File: config.mk
export PLATFORM = asap7
export DESIGN_NAME = wb_port_arbiter_flat
export DESIGN_NICKNAME = d
export VERILOG_FILES = /design/src/rtl/wb_port_arbiter_pkg.sv /design/src/rtl/wb_port_arbiter_if.sv /design/src/rtl/wb_port_arbiter_src_mux.sv /design/src/rtl/wb_port_arbiter.sv /design/src/flat_wrapper.sv
export SDC_FILE = /design/constraint.sdc
export NUM_CORES = 1
export LEC_CHECK = 0
export ABC_CLOCK_PERIOD_IN_PS = 550
export BUFFER_PORTS_ARGS = -buffer_cell BUFx2_ASAP7_75t_R
export CAP_MARGIN = 20
export CORE_UTILIZATION = 40
export CORNER = WC
export DETAILED_ROUTE_END_ITERATION = 8
export PLACE_DENSITY_LB_ADDON = 0.2
export SYNTH_ARGS = -nofsm -noshare
export SYNTH_HDL_FRONTEND = slang
export SYNTH_HIERARCHICAL = 1
export SYNTH_MINIMUM_KEEP_SIZE = 0
export SYNTH_SLANG_ARGS = --single-unit
File: constraint.sdc
# times in ps, capacitances in fF
create_clock -name clk -period 550 [get_ports clk]
set_input_delay 27.5 -clock clk [delete_from_list [all_inputs] [get_ports clk]]
set_output_delay 27.5 -clock clk [all_outputs]
set_load 0.5 [all_outputs]
File: src/rtl/wb_port_arbiter_pkg.sv
// Shared definitions for the register-file write-port arbiter.
// Contents: writeback source select encodings and the arbiter FSM state type.
// Optional feature macro used by the arbiter: WB_FWD_EN (see wb_port_arbiter.sv).
package wb_pkg;

  localparam logic [1:0] WB_SRC_ALU    = 2'd0;
  localparam logic [1:0] WB_SRC_MEM    = 2'd1;
  localparam logic [1:0] WB_SRC_NEXTPC = 2'd3;

  typedef enum logic [1:0] {
    IDLE  = 2'd0,
    PEND  = 2'd1,
    FORCE = 2'd2
  } wb_state_e;

endpackage

File: src/rtl/wb_port_arbiter_if.sv
// Bundle of the arbiter's request / write-port signals.
//   master : request side (pipeline + long-latency unit) and write-port consumer
//   slave  : the arbiter itself
// Signals: p0_* pipeline writeback request, p1_* long-latency result request,
//          rf_* registered register-file write port.
// Macro WB_FWD_EN adds the forwarding lookup signals fwd_idx / fwd_hit / fwd_data.
interface wb_port_arbiter_if #(
  parameter int DATA_W = 32,
  parameter int ADDR_W = 32,
  parameter int IDX_W  = 5
);
  logic              p0_valid;
  logic              p0_ready;
  logic [IDX_W-1:0]  p0_rd;
  logic [1:0]        p0_src;
  logic [DATA_W-1:0] p0_alu_result;
  logic [DATA_W-1:0] p0_mem_data;
  logic [ADDR_W-1:0] p0_pc;

  logic              p1_valid;
  logic              p1_ready;
  logic [IDX_W-1:0]  p1_rd;
  logic [DATA_W-1:0] p1_data;

  logic              rf_we;
  logic [IDX_W-1:0]  rf_waddr;
  logic [DATA_W-1:0] rf_wdata;

`ifdef WB_FWD_EN
  logic [IDX_W-1:0]  fwd_idx;
  logic              fwd_hit;
  logic [DATA_W-1:0] fwd_data;

  modport master (
    output p0_valid, p0_rd, p0_src, p0_alu_result, p0_mem_data, p0_pc,
    output p1_valid, p1_rd, p1_data, fwd_idx,
    input  p0_ready, p1_ready, rf_we, rf_waddr, rf_wdata, fwd_hit, fwd_data
  );

  modport slave (
    input  p0_valid, p0_rd, p0_src, p0_alu_result, p0_mem_data, p0_pc,
    input  p1_valid, p1_rd, p1_data, fwd_idx,
    output p0_ready, p1_ready, rf_we, rf_waddr, rf_wdata, fwd_hit, fwd_data
  );
`else
  modport master (
    output p0_valid, p0_rd, p0_src, p0_alu_result, p0_mem_data, p0_pc,
    output p1_valid, p1_rd, p1_data,
    input  p0_ready, p1_ready, rf_we, rf_waddr, rf_wdata
  );

  modport slave (
    input  p0_valid, p0_rd, p0_src, p0_alu_result, p0_mem_data, p0_pc,
    input  p1_valid, p1_rd, p1_data,
    output p0_ready, p1_ready, rf_we, rf_waddr, rf_wdata
  );
`endif

endinterface

File: src/rtl/wb_port_arbiter_src_mux.sv
// Pipeline writeback data select.
// Ports:
//   src        in  2       source select (ALU / memory / next instruction address)
//   alu_result in  DATA_W
//   mem_data   in  DATA_W
//   pc         in  ADDR_W  instruction address; next-PC source returns pc+4
//   data       out DATA_W  selected writeback value
module wb_src_mux
  import wb_pkg::*;
#(
  parameter int DATA_W = 32,
  parameter int ADDR_W = 32
) (
  input  logic [1:0]        src,
  input  logic [DATA_W-1:0] alu_result,
  input  logic [DATA_W-1:0] mem_data,
  input  logic [ADDR_W-1:0] pc,
  output logic [DATA_W-1:0] data
);

  logic [ADDR_W-1:0] pc_plus4;

  assign pc_plus4 = pc + ADDR_W'(4);

  // Reserved encoding 2 falls through to the ALU result.
  always_comb begin
    data = alu_result;
    case (src)
      WB_SRC_MEM:    data = mem_data;
      WB_SRC_NEXTPC: data = DATA_W'(pc_plus4);
      default:       data = alu_result;
    endcase
  end

endmodule

File: src/rtl/wb_port_arbiter.sv
// Register-file write-port arbiter: shares one registered write port between the
// in-order pipeline writeback (p0) and a long-latency unit (p1). p0 normally wins;
// a losing p1 result waits in a 1-entry skid register, and after STARVE_LIMIT
// consecutive losses p0 is stalled for one cycle so the skid entry drains.
//
// state | meaning
// IDLE  | skid empty; p1 may write straight through when p0 is idle
// PEND  | skid holds a p1 result that has lost to p0
// FORCE | p1 starved STARVE_LIMIT times; p0 stalled, skid drains this cycle
//
// Ports:
//   clk, rst : clock, synchronous active-high reset
//   bus      : wb_port_arbiter_if.slave (p0_*, p1_* requests; rf_* write port)
// Macro WB_FWD_EN: adds a combinational forwarding lookup (fwd_idx -> fwd_hit/fwd_data)
// against the pending rf_* write (priority) and the skid entry.
module wb_port_arbiter
  import wb_pkg::*;
#(
  parameter int DATA_W       = 32,
  parameter int ADDR_W       = 32,
  parameter int IDX_W        = 5,
  parameter int STARVE_LIMIT = 4
) (
  input logic              clk,
  input logic              rst,
  wb_port_arbiter_if.slave bus
);

  localparam int              CNT_W   = $clog2(STARVE_LIMIT + 1);
  localparam logic [CNT_W-1:0] CNT_MAX = CNT_W'(STARVE_LIMIT);
  localparam logic [CNT_W-1:0] CNT_ONE = CNT_W'(1);

  wb_state_e         state;
  logic [CNT_W-1:0]  starve_cnt;
  logic [CNT_W-1:0]  starve_cnt_inc;

  logic              skid_valid;
  logic [IDX_W-1:0]  skid_rd;
  logic [DATA_W-1:0] skid_data;

  logic              rf_we_q;
  logic [IDX_W-1:0]  rf_waddr_q;
  logic [DATA_W-1:0] rf_wdata_q;

  logic [DATA_W-1:0] p0_data;
  logic              p0_fire;
  logic              p1_fire;

  wb_src_mux #(
    .DATA_W(DATA_W),
    .ADDR_W(ADDR_W)
  ) u_src_mux (
    .src       (bus.p0_src),
    .alu_result(bus.p0_alu_result),
    .mem_data  (bus.p0_mem_data),
    .pc        (bus.p0_pc),
    .data      (p0_data)
  );

  assign bus.p0_ready = (state != FORCE);
  assign bus.p1_ready = !skid_valid;
  assign p0_fire      = bus.p0_valid && bus.p0_ready;
  assign p1_fire      = bus.p1_valid && bus.p1_ready;
  assign starve_cnt_inc = starve_cnt + CNT_ONE;

  assign bus.rf_we    = rf_we_q;
  assign bus.rf_waddr = rf_waddr_q;
  assign bus.rf_wdata = rf_wdata_q;

  // Writes to x0 still complete the handshake; they just never raise rf_we.
  always_ff @(posedge clk) begin
    if (rst) begin
      state      <= IDLE;
      starve_cnt <= '0;
      skid_valid <= 1'b0;
      skid_rd    <= '0;
      skid_data  <= '0;
      rf_we_q    <= 1'b0;
      rf_waddr_q <= '0;
      rf_wdata_q <= '0;
    end else begin
      rf_we_q <= 1'b0;
      case (state)
        IDLE: begin
          if (p0_fire) begin
            rf_we_q    <= (bus.p0_rd != '0);
            rf_waddr_q <= bus.p0_rd;
            rf_wdata_q <= p0_data;
            if (p1_fire) begin
              // The capture cycle already counts as the first loss for p1.
              skid_valid <= 1'b1;
              skid_rd    <= bus.p1_rd;
              skid_data  <= bus.p1_data;
              starve_cnt <= CNT_ONE;
              state      <= (CNT_ONE == CNT_MAX) ? FORCE : PEND;
            end
          end else if (p1_fire) begin
            rf_we_q    <= (bus.p1_rd != '0);
            rf_waddr_q <= bus.p1_rd;
            rf_wdata_q <= bus.p1_data;
          end
        end
        PEND: begin
          if (p0_fire) begin
            rf_we_q    <= (bus.p0_rd != '0);
            rf_waddr_q <= bus.p0_rd;
            rf_wdata_q <= p0_data;
            starve_cnt <= starve_cnt_inc;
            if (starve_cnt_inc == CNT_MAX) state <= FORCE;
          end else begin
            rf_we_q    <= (skid_rd != '0);
            rf_waddr_q <= skid_rd;
            rf_wdata_q <= skid_data;
            skid_valid <= 1'b0;
            starve_cnt <= '0;
            state      <= IDLE;
          end
        end
        FORCE: begin
          rf_we_q    <= (skid_rd != '0);
          rf_waddr_q <= skid_rd;
          rf_wdata_q <= skid_data;
          skid_valid <= 1'b0;
          starve_cnt <= '0;
          state      <= IDLE;
        end
        default: begin
          skid_valid <= 1'b0;
          starve_cnt <= '0;
          state      <= IDLE;
        end
      endcase
    end
  end

`ifdef WB_FWD_EN
  logic fwd_rf_hit;
  logic fwd_skid_hit;

  // The rf_* write is younger than the skid entry only in the sense that it lands
  // first; it is the value the register file will hold next cycle, so it wins.
  assign fwd_rf_hit   = rf_we_q && (rf_waddr_q == bus.fwd_idx);
  assign fwd_skid_hit = skid_valid && (skid_rd == bus.fwd_idx);
  assign bus.fwd_hit  = (bus.fwd_idx != '0) && (fwd_rf_hit || fwd_skid_hit);
  assign bus.fwd_data = fwd_rf_hit ? rf_wdata_q : skid_data;
`endif

endmodule

File: src/flat_wrapper.sv
// flat-port wrapper written by rule: the top's interface ports become plain ports
module wb_port_arbiter_flat import wb_pkg::*;
#(
  parameter int DATA_W       = 32,
  parameter int ADDR_W       = 32,
  parameter int IDX_W        = 5,
  parameter int STARVE_LIMIT = 4
)
  (clk, rst, bus_p0_valid, bus_p0_rd, bus_p0_src, bus_p0_alu_result, bus_p0_mem_data, bus_p0_pc, bus_p1_valid, bus_p1_rd, bus_p1_data, bus_p0_ready, bus_p1_ready, bus_rf_we, bus_rf_waddr, bus_rf_wdata);
  wb_port_arbiter_if #(.DATA_W(DATA_W), .ADDR_W(ADDR_W), .IDX_W(IDX_W)) bus_i ();
  input logic clk;
  input logic rst;
  input wire logic [$bits(bus_i.p0_valid)-1:0] bus_p0_valid;
  input wire logic [$bits(bus_i.p0_rd)-1:0] bus_p0_rd;
  input wire logic [$bits(bus_i.p0_src)-1:0] bus_p0_src;
  input wire logic [$bits(bus_i.p0_alu_result)-1:0] bus_p0_alu_result;
  input wire logic [$bits(bus_i.p0_mem_data)-1:0] bus_p0_mem_data;
  input wire logic [$bits(bus_i.p0_pc)-1:0] bus_p0_pc;
  input wire logic [$bits(bus_i.p1_valid)-1:0] bus_p1_valid;
  input wire logic [$bits(bus_i.p1_rd)-1:0] bus_p1_rd;
  input wire logic [$bits(bus_i.p1_data)-1:0] bus_p1_data;
  output wire logic [$bits(bus_i.p0_ready)-1:0] bus_p0_ready;
  output wire logic [$bits(bus_i.p1_ready)-1:0] bus_p1_ready;
  output wire logic [$bits(bus_i.rf_we)-1:0] bus_rf_we;
  output wire logic [$bits(bus_i.rf_waddr)-1:0] bus_rf_waddr;
  output wire logic [$bits(bus_i.rf_wdata)-1:0] bus_rf_wdata;
  assign bus_i.p0_valid = bus_p0_valid;
  assign bus_i.p0_rd = bus_p0_rd;
  assign bus_i.p0_src = bus_p0_src;
  assign bus_i.p0_alu_result = bus_p0_alu_result;
  assign bus_i.p0_mem_data = bus_p0_mem_data;
  assign bus_i.p0_pc = bus_p0_pc;
  assign bus_i.p1_valid = bus_p1_valid;
  assign bus_i.p1_rd = bus_p1_rd;
  assign bus_i.p1_data = bus_p1_data;
  assign bus_p0_ready = bus_i.p0_ready;
  assign bus_p1_ready = bus_i.p1_ready;
  assign bus_rf_we = bus_i.rf_we;
  assign bus_rf_waddr = bus_i.rf_waddr;
  assign bus_rf_wdata = bus_i.rf_wdata;
  wb_port_arbiter #(.DATA_W(DATA_W), .ADDR_W(ADDR_W), .IDX_W(IDX_W), .STARVE_LIMIT(STARVE_LIMIT)) u_core (.clk(clk), .rst(rst), .bus(bus_i));
endmodule
==> results of run 1 <==
==> worst min path at each step <==
stage          slack (ps)       startpoint                   end
2_1_floorplan          68              rst  u_core/starve_cnt[0]
4_1_cts                 2     bus_p1_valid       u_core/state[0]
3_5_place_dp           86  bus_p1_data[22]  u_core/skid_data[22]
3_3_place_gp           86  bus_p1_data[24]  u_core/skid_data[24]
6_report                8   bus_p1_data[5]   u_core/skid_data[5]
5_1_grt                 2   bus_p1_data[5]   u_core/skid_data[5]
==> per-stage QoR <==
step	util	hold slack [ps]	power, W
after floorplan	-	68.1	0.000242
after global placement	0.444	85.5	0.000260
after detailed placement	0.444	85.6	0.000260
after CTS	0.467	2.01	0.000356
after global routing	0.467	2.43	0.000366
final	0.467	8.01	0.000356
==> power breakdown <==
part	internal [W]	switching, W	total [W]
Sequential	0.000152	0.00000887	0.000161
Combinational	0.0000551	0.0000425	0.0000984
Clock	0.0000490	0.0000476	0.0000966
==> registers in the layout (all words and copies together), names as in the netlist <==
signal	count
u_core/bus.rf_waddr	5
u_core/bus.rf_wdata	32
u_core/bus.rf_we	1
u_core/skid_data	32
u_core/skid_rd	5
u_core/skid_valid	1
u_core/starve_cnt	3
u_core/state	2
==> what timing repair did <==
action,CTS,global route
hold buffers,38,1
resized for setup,0,0
endpoints found under the hold margin,45,1
setup endpoints to repair,0,0
==> layer usage <==
metal,global-route usage,vias up,share of wire
M3,0.165,631,0.41
M2,0.235,3734,0.40
M4,0.0491,86,0.15
M6,0,0,0
M1,-,2720,-
M5,0.0237,0,0.030
M7,0,-,0
==> cell usage in the layout, fill, tap and decap left out, drive strengths merged, types with 7 or more instances in the layout <==
cell,Yosys,final
OA211,44,44
AND3,18,18
XNOR2,9,9
OA21,11,11
NOR2,37,37
BUF,130,251
NAND2,89,89
INV,50,53
AO221,36,36
AO32,35,35
AO22,7,7
AND5,9,9
AO222,17,17
AND2,18,18
AO21,51,51
DFFHQN,81,81
AND4,18,18
XOR2,19,19
==> cell type report <==
type,instances,share of cell area
Clock buffer,13,0.0180
Multi-Input combinational cell,441,0.500
Timing Repair Buffer,238,0.181
Sequential cell,81,0.243
Clock inverter,3,0.00225
Tap cell,106,0.0318
Inverter,50,0.0233
==> tightest hold or removal path, delay by kind of cell <==
kind / cells / cell delay [ps]
buf+inv: 2 / 50
compound gates: 1 / 47
==> kinds of logic (layout without fill, tap and decap cells) <==
family	count (synthesis)	in the layout	synth area share
xor+xnor	28	28	0.0531
compound gates	211	211	0.297
buf+inv	180	304	0.153
flops	81	81	0.277
simple gates	202	202	0.220
==> impl_metrics.json, run 1 <==
{
  "status": "completed",
  "first_pass_iters": 5,
  "leakage_nw": 1080,
  "path_buf_inv": 2,
  "gr-total-overflow": 0,
  "hold_depth": 3,
  "drt-initial-drc-count": 274,
  "reg2reg_depth": 5,
  "yosysTopAreaCellShare": 0.277,
  "die_width_um": 16.6,
  "vdd_drop_max_v": 0.00183,
  "max_stage_delay_ps": 148,
  "syn2layout_area_growth_pct": 13.9,
  "power_density_nw_per_um2": 3660,
  "cts_root_buf": "BUFx4",
  "coreArea_um2": 208,
  "synth_cell_types": 38,
  "slew_headroom": 0.276,
  "wirelength_um": 2250,
  "finalHoldViolCount": 0,
  "start_util": 0.410,
  "io_pins": 184,
  "cts.clk_slew.worst_paths_ps": 39,
  "end_kind": "register",
  "post-place-ws_ps": 22.0,
  "grt_pass1_vias": 6595,
  "rsz0062_at_grt": "false",
  "ant_nets": 0,
  "fin_nets": 965,
  "wl_m4_um": 341,
  "row_count": 53,
  "wl_m3_um": 928,
  "finalCritPeriodShare": 0.834,
  "port_buffers": 183,
  "cp-endpoint": "u_core/bus.rf_wdata[5]",
  "grt_first_pass_wirelength_um": 3470,
  "cp_max_fo": 26,
  "cts.sinks": 81,
  "grt_usage": 0.0961,
  "async_reset_ff_frac": 0,
  "synth_most_common_cell": "NAND2x1",
  "slowest_stage": "DFFHQNx1",
  "required_ps": 622,
  "num-fill-cells": 1088,
  "die_h_um": 16.6,
  "hold_class": "in -> reg",
  "ys_top_cells_by_count": "NAND2x1 (88), BUFx2 (81), DFFHQNx1 (81), AO21x1 (51), INVx1 (46)",
  "wl_m2_um": 911,
  "drc": 0,
  "maxSlewViolCount": 0,
  "ys_seq_area_frac": 0.277,
  "yosysWarnings": 34,
  "clock.fmax_ghz": 2.18,
  "critical_path_class": "reg -> reg",
  "netlist.top_cell.by_area": "DFFHQNx1",
  "worstMarginPinSlew_ps": 232,
  "post_drt_wl_per_cell_um": 2.41,
  "path_depth": 5,
  "startpoint": "u_core/state[0]",
  "setup_violations": 0,
  "drv_cap": 0,
  "syn_nets": 846,
  "place_area_um2": 92.3,
  "r2r_slack_ps": 91,
  "fin_cells": 932,
  "cts_tree": "built",
  "synthCells": 702,
  "grt_max_degree": 57,
  "drive_gt1_frac": 0.469,
  "cp_data_arrival_time_ps": 531,
  "finalSetupTns_ps": 0,
  "regArea_um2": 23.6,
  "final_cell_area_um2": 97.1,
  "ys_top_cells_by_area": "DFFHQNx1 (28%), NAND2x1 (9.0%), BUFx2 (6.9%), AO221x1 (6.2%), OA211x2 (6.0%)",
  "min_period_ps": 459,
  "cts_buffer_depth": 2,
  "syn_avg_cell_area_um2": 0.121,
  "synthFlopType": "DFFHQNx1",
  "crit_chain": "INVx2, AO21x1, OAI22x1, BUFx6f, AO32x1",
  "r2r_end": "u_core/bus.rf_wdata[5]",
  "multi_input_area_um2": 48.5,
  "gp_congestion": 0.586,
  "n_antenna_cell": 0,
  "finalWorstSetupSlack_ps": 91.2,
  "ys_ff_latch": 81,
  "r2r-start": "u_core/state[0]",
  "clock_skew_ps": 6.09,
  "via_per_inst": 7.69,
  "vias": 7171,
  "clk_latency_ps": 92,
  "dp.final_hpwl_um": 1700,
  "cp_top_family": "compound AO/OA/AOI/OAI gates",
  "htreeDepth": 3,
  "worstSetupStartpointType": "register",
  "cts_made_buffers": 9,
  "syn_area_um2": 85.2,
  "die-area_um2": 275,
  "dpl.cell_count": 877,
  "cts_setup_buffers": 0
}
No activity file was read; power rests on OpenSTA's default activity.
==> run 2, diff against run 1 <==
Settings changed: ABC_CLOCK_PERIOD_IN_PS 550 to 480.
Clock period 550 ps to 480 ps, I/O delays scaled along.
==> impl_metrics.json, run 2 (synthesis results as in run 1) <==
{
  "setup_violations": 0,
  "coreArea_um2": 208,
  "io_pins": 184,
  "clock.fmax_ghz": 2.29,
  "start_util": 0.410,
  "via_per_inst": 7.40,
  "die-area_um2": 275,
  "cts_buffer_depth": 2,
  "clock_skew_ps": 7.72,
  "utilization": 0.488,
  "dp.final_hpwl_um": 1710,
  "drive_gt1_frac": 0.502,
  "multi_input_area_um2": 48.6,
  "grt_max_degree": 55,
  "timing.hold.ws_ps": 4.90,
  "most-common-layout-cells": "BUFx2 (276), NAND2x1 (88), DFFHQNx1 (80)",
  "row_count": 53,
  "vdd_drop_max_v": 0.00145,
  "hold_depth": 3,
  "htreeDepth": 3,
  "hold_path_end": "u_core/skid_data[5]",
  "cp_data_arrival_time_ps": 524,
  "die_h_um": 16.6,
  "clk_latency_ps": 94,
  "gp_congestion": 0.578,
  "first_pass_iters": 5,
  "post_drt_wl_per_cell_um": 2.28,
  "cts.sinks": 81,
  "cts_root_buf": "BUFx4",
  "cp_max_fo": 37,
  "drt-initial-drc-count": 249,
  "vias": 7295,
  "gr-total-overflow": 0,
  "drv_cap": 0,
  "startpoint": "u_core/state[1]",
  "ant_nets": 0,
  "rsz0062_at_grt": "false",
  "slew_headroom": 0.290,
  "hp-start": "bus_p1_data[5]",
  "n_antenna_cell": 0,
  "reg2reg_depth": 6,
  "grt_first_pass_wirelength_um": 3430,
  "fin_nets": 1019,
  "cts_resized": 0,
  "end_kind": "register",
  "finalHoldViolCount": 0,
  "r2r_end": "u_core/bus.rf_wdata[20]",
  "port_buffers": 183,
  "status": "completed",
  "r2r-start": "u_core/state[1]",
  "wirelength_um": 2250,
  "worstMarginPinSlew_ps": 227,
  "min_period_ps": 436,
  "worstSetupStartpointType": "register",
  "final_common_cell": "BUFx2",
  "required_ps": 568,
  "regArea_um2": 23.6,
  "p_total_w": 0.000407,
  "hold_class": "in -> reg",
  "leakage_nw": 1160,
  "finalCritPeriodShare": 0.908,
  "r2r_slack_ps": 44,
  "critical_path_class": "reg -> reg",
  "num-fill-cells": 1117,
  "grt_usage": 0.0948,
  "drc": 0,
  "maxSlewViolCount": 0,
  "cts.clk_slew.worst_paths_ps": 38,
  "power_density_nw_per_um2": 4020,
  "cts_made_buffers": 9,
  "grt_pass1_vias": 6715,
  "die_width_um": 16.6,
  "syn2layout_area_growth_pct": 19.0,
  "cts_tree": "built"
}
==> run 2: cell count changes in the layout (fill, tap and decap cells not counted), sizes merged <==
cell and delta:
BUF +54
==> run 2: per-stage QoR <==
stage,std cells,worst slack (ps),TNS [ps],area (µm²)
after floorplan,702,-13.8,-13.8,85.3
after global placement,921,-20.0,-114,96.0
after detailed placement,921,-21.7,-143,96.0
after CTS,977,50.8,0,101
after global routing,986,30.6,0,101
final,986,44.0,0,101
==> run 2: final cells by class <==
cell class,count,share of cell area
multi-input combinational,441,0.480
sequential,81,0.233
timing repair buffer,292,0.216
tap,106,0.0305
inverter,50,0.0223
clock buffer,13,0.0162
clock inverter,3,0.00216
==> run 2: how the worst max path moves through the flow <==
stage	end	slack, ps	depth (start not counted)
6_report	u_core/bus.rf_wdata[20]	44	6
5_1_grt	u_core/bus.rf_wdata[6]	31	6
4_1_cts	u_core/bus.rf_wdata[13]	51	6
3_5_place_dp	u_core/bus.rf_wdata[29]	-22	11
3_3_place_gp	u_core/bus.rf_wdata[29]	-20	11
2_1_floorplan	u_core/bus.rf_wdata[29]	-14	11
==> run 2: worst max-delay path: stages (launching register included) <==
cell      delay [ps]
DFFHQNx2         133
INVx2             36
AND2x4            68
AO21x2            44
BUFx6f            58
NAND2x1           24
AO32x1            48
==> run 2: report_power, final <==
group | internal (W) | switching [W]
Clock | 0.0000518 | 0.0000534
Combinational | 0.0000672 | 0.0000499
Sequential | 0.000174 | 0.00000975
Total | 0.000293 | 0.000113
==> run 2: per-layer routing <==
metal,routed length (µm),global-route usage,share of wire
M6,0,0,0
M2,951,0.239,0.42
M3,929,0.158,0.41
M7,0,0,0
M5,64,0.0248,0.028
M4,305,0.0452,0.14
==> run 2: repair_timing <==
action | 4_1_cts | 5_1_grt
endpoints found under the setup margin | 0 | 0
setup buffers | 0 | 0
hold endpoints to repair | 65 | 9
hold buffers | 40 | 9
==> run 3, diff against run 2 <==
Settings changed: GPL_ROUTABILITY_DRIVEN set to 0, MAX_ROUTING_LAYER set to M5.
==> impl_metrics.json, run 3 (synthesis results as in run 1) <==
{
  "most-common-layout-cells": "BUFx2 (274), NAND2x1 (88), DFFHQNx1 (80)",
  "worstMarginPinSlew_ps": 228,
  "port_buffers": 183,
  "path_buf_inv": 2,
  "finalHoldViolCount": 0,
  "die_h_um": 16.6,
  "wl_m2_um": 999,
  "finalSetupTns_ps": 0,
  "final_cell_area_um2": 101,
  "grt_max_degree": 55,
  "clock_skew_ps": 6.96,
  "rsz0062_at_grt": "false",
  "status": "completed",
  "cts.sinks": 81,
  "final_common_cell": "BUFx2",
  "vdd_drop_max_v": 0.00146,
  "finalWorstSetupSlack_ps": 47.4,
  "p_total_w": 0.000403,
  "cts_setup_buffers": 0,
  "first_pass_iters": 5,
  "min_period_ps": 433,
  "wirelength_um": 2250,
  "r2r-start": "u_core/state[1]",
  "cts_root_buf": "BUFx4",
  "grt_usage": 0.123,
  "via_per_inst": 7.37,
  "fin_nets": 1015,
  "gr-total-overflow": 0,
  "ant_nets": 0,
  "start_util": 0.410,
  "cts_made_buffers": 9,
  "end_kind": "register",
  "drive_gt1_frac": 0.499,
  "cts_tree": "built",
  "drc": 0,
  "drv_cap": 0,
  "startpoint": "u_core/state[1]",
  "row_count": 53,
  "post_drt_wl_per_cell_um": 2.29,
  "wl_m3_um": 924,
  "maxSlewViolCount": 0,
  "coreArea_um2": 208,
  "cp_top_family": "flip-flops",
  "timing.hold.ws_ps": 6.07,
  "clk_latency_ps": 92,
  "die_width_um": 16.6,
  "slowest_stage": "DFFHQNx2",
  "vias": 7233,
  "critical_path_class": "reg -> reg",
  "htreeDepth": 3,
  "cp_data_arrival_time_ps": 518,
  "crit_chain": "INVx2, AND2x4, AO21x2, BUFx6f, NAND2x1, AO32x1",
  "cts_buffer_depth": 2,
  "finalCritPeriodShare": 0.901,
  "post-place-ws_ps": -22.2,
  "cts.hold.buffers_added": 40,
  "max_stage_delay_ps": 132,
  "hold_class": "in -> reg",
  "io_pins": 184,
  "hp-start": "bus_p1_data[6]",
  "cts.clk_slew.worst_paths_ps": 36,
  "grt_pass1_vias": 6707,
  "syn2layout_area_growth_pct": 18.5,
  "clock.fmax_ghz": 2.31,
  "required_ps": 566,
  "setup_violations": 0,
  "dp.final_hpwl_um": 1710,
  "n_antenna_cell": 0,
  "grt_first_pass_wirelength_um": 3410,
  "cts_resized": 0,
  "cp_max_fo": 37,
  "drt-initial-drc-count": 344,
  "worstSetupStartpointType": "register",
  "place_area_um2": 96.0,
  "slew_headroom": 0.289,
  "leakage_nw": 1160,
  "die-area_um2": 275,
  "power_density_nw_per_um2": 3990,
  "wl_m4_um": 264
}
==> run 3: through the flow <==
step	instances	utilization
2_1_floorplan	702	-
3_3_place_gp	921	0.462
3_5_place_dp	921	0.462
4_1_cts	976	0.484
5_1_grt	981	0.486
6_report	981	0.486
==> run 3: final cells by class <==
type | count | area, µm²
fill | 1101 | 107
multi-input combinational | 441 | 48.6
sequential | 81 | 23.6
timing repair buffer | 288 | 21.6
tap | 106 | 3.09
inverter | 50 | 2.26
clock buffer | 14 | 1.68
clock inverter | 1 | 0.0729
==> run 3: path summary, 6_finish.rpt <==
path | cells past startpoint | to | slack, ps
max | 6 | u_core/bus.rf_wdata[16] | 47
min | 3 | u_core/skid_data[6] | 6
max reg2reg | 6 | u_core/bus.rf_wdata[16] | 47
min reg2reg | 1 | u_core/bus.rf_wdata[30] | 98
==> run 3: metal layers <==
metal	GRT usage	part of all wire	vias up
M4	0.0367	0.12	71
M5	0.0234	0.027	0
M6	-	0	0
M3	0.159	0.41	554
M7	-	0	-
M2	0.247	0.44	3789
M1	-	-	2819
==> run 3: worst min-delay path: cells and delay by family <==
kind	cells	cell delay, ps
AO/OA/AOI/OAI	1	46
buffers and inverters	2	51
==> run 3: power by group <==
group          total, W  internal (W)  switching (W)  leakage, nW
registers      0.000184      0.000174     0.00000967          223
clock network  0.000102     0.0000507      0.0000511         30.5
logic          0.000118     0.0000669      0.0000499          904
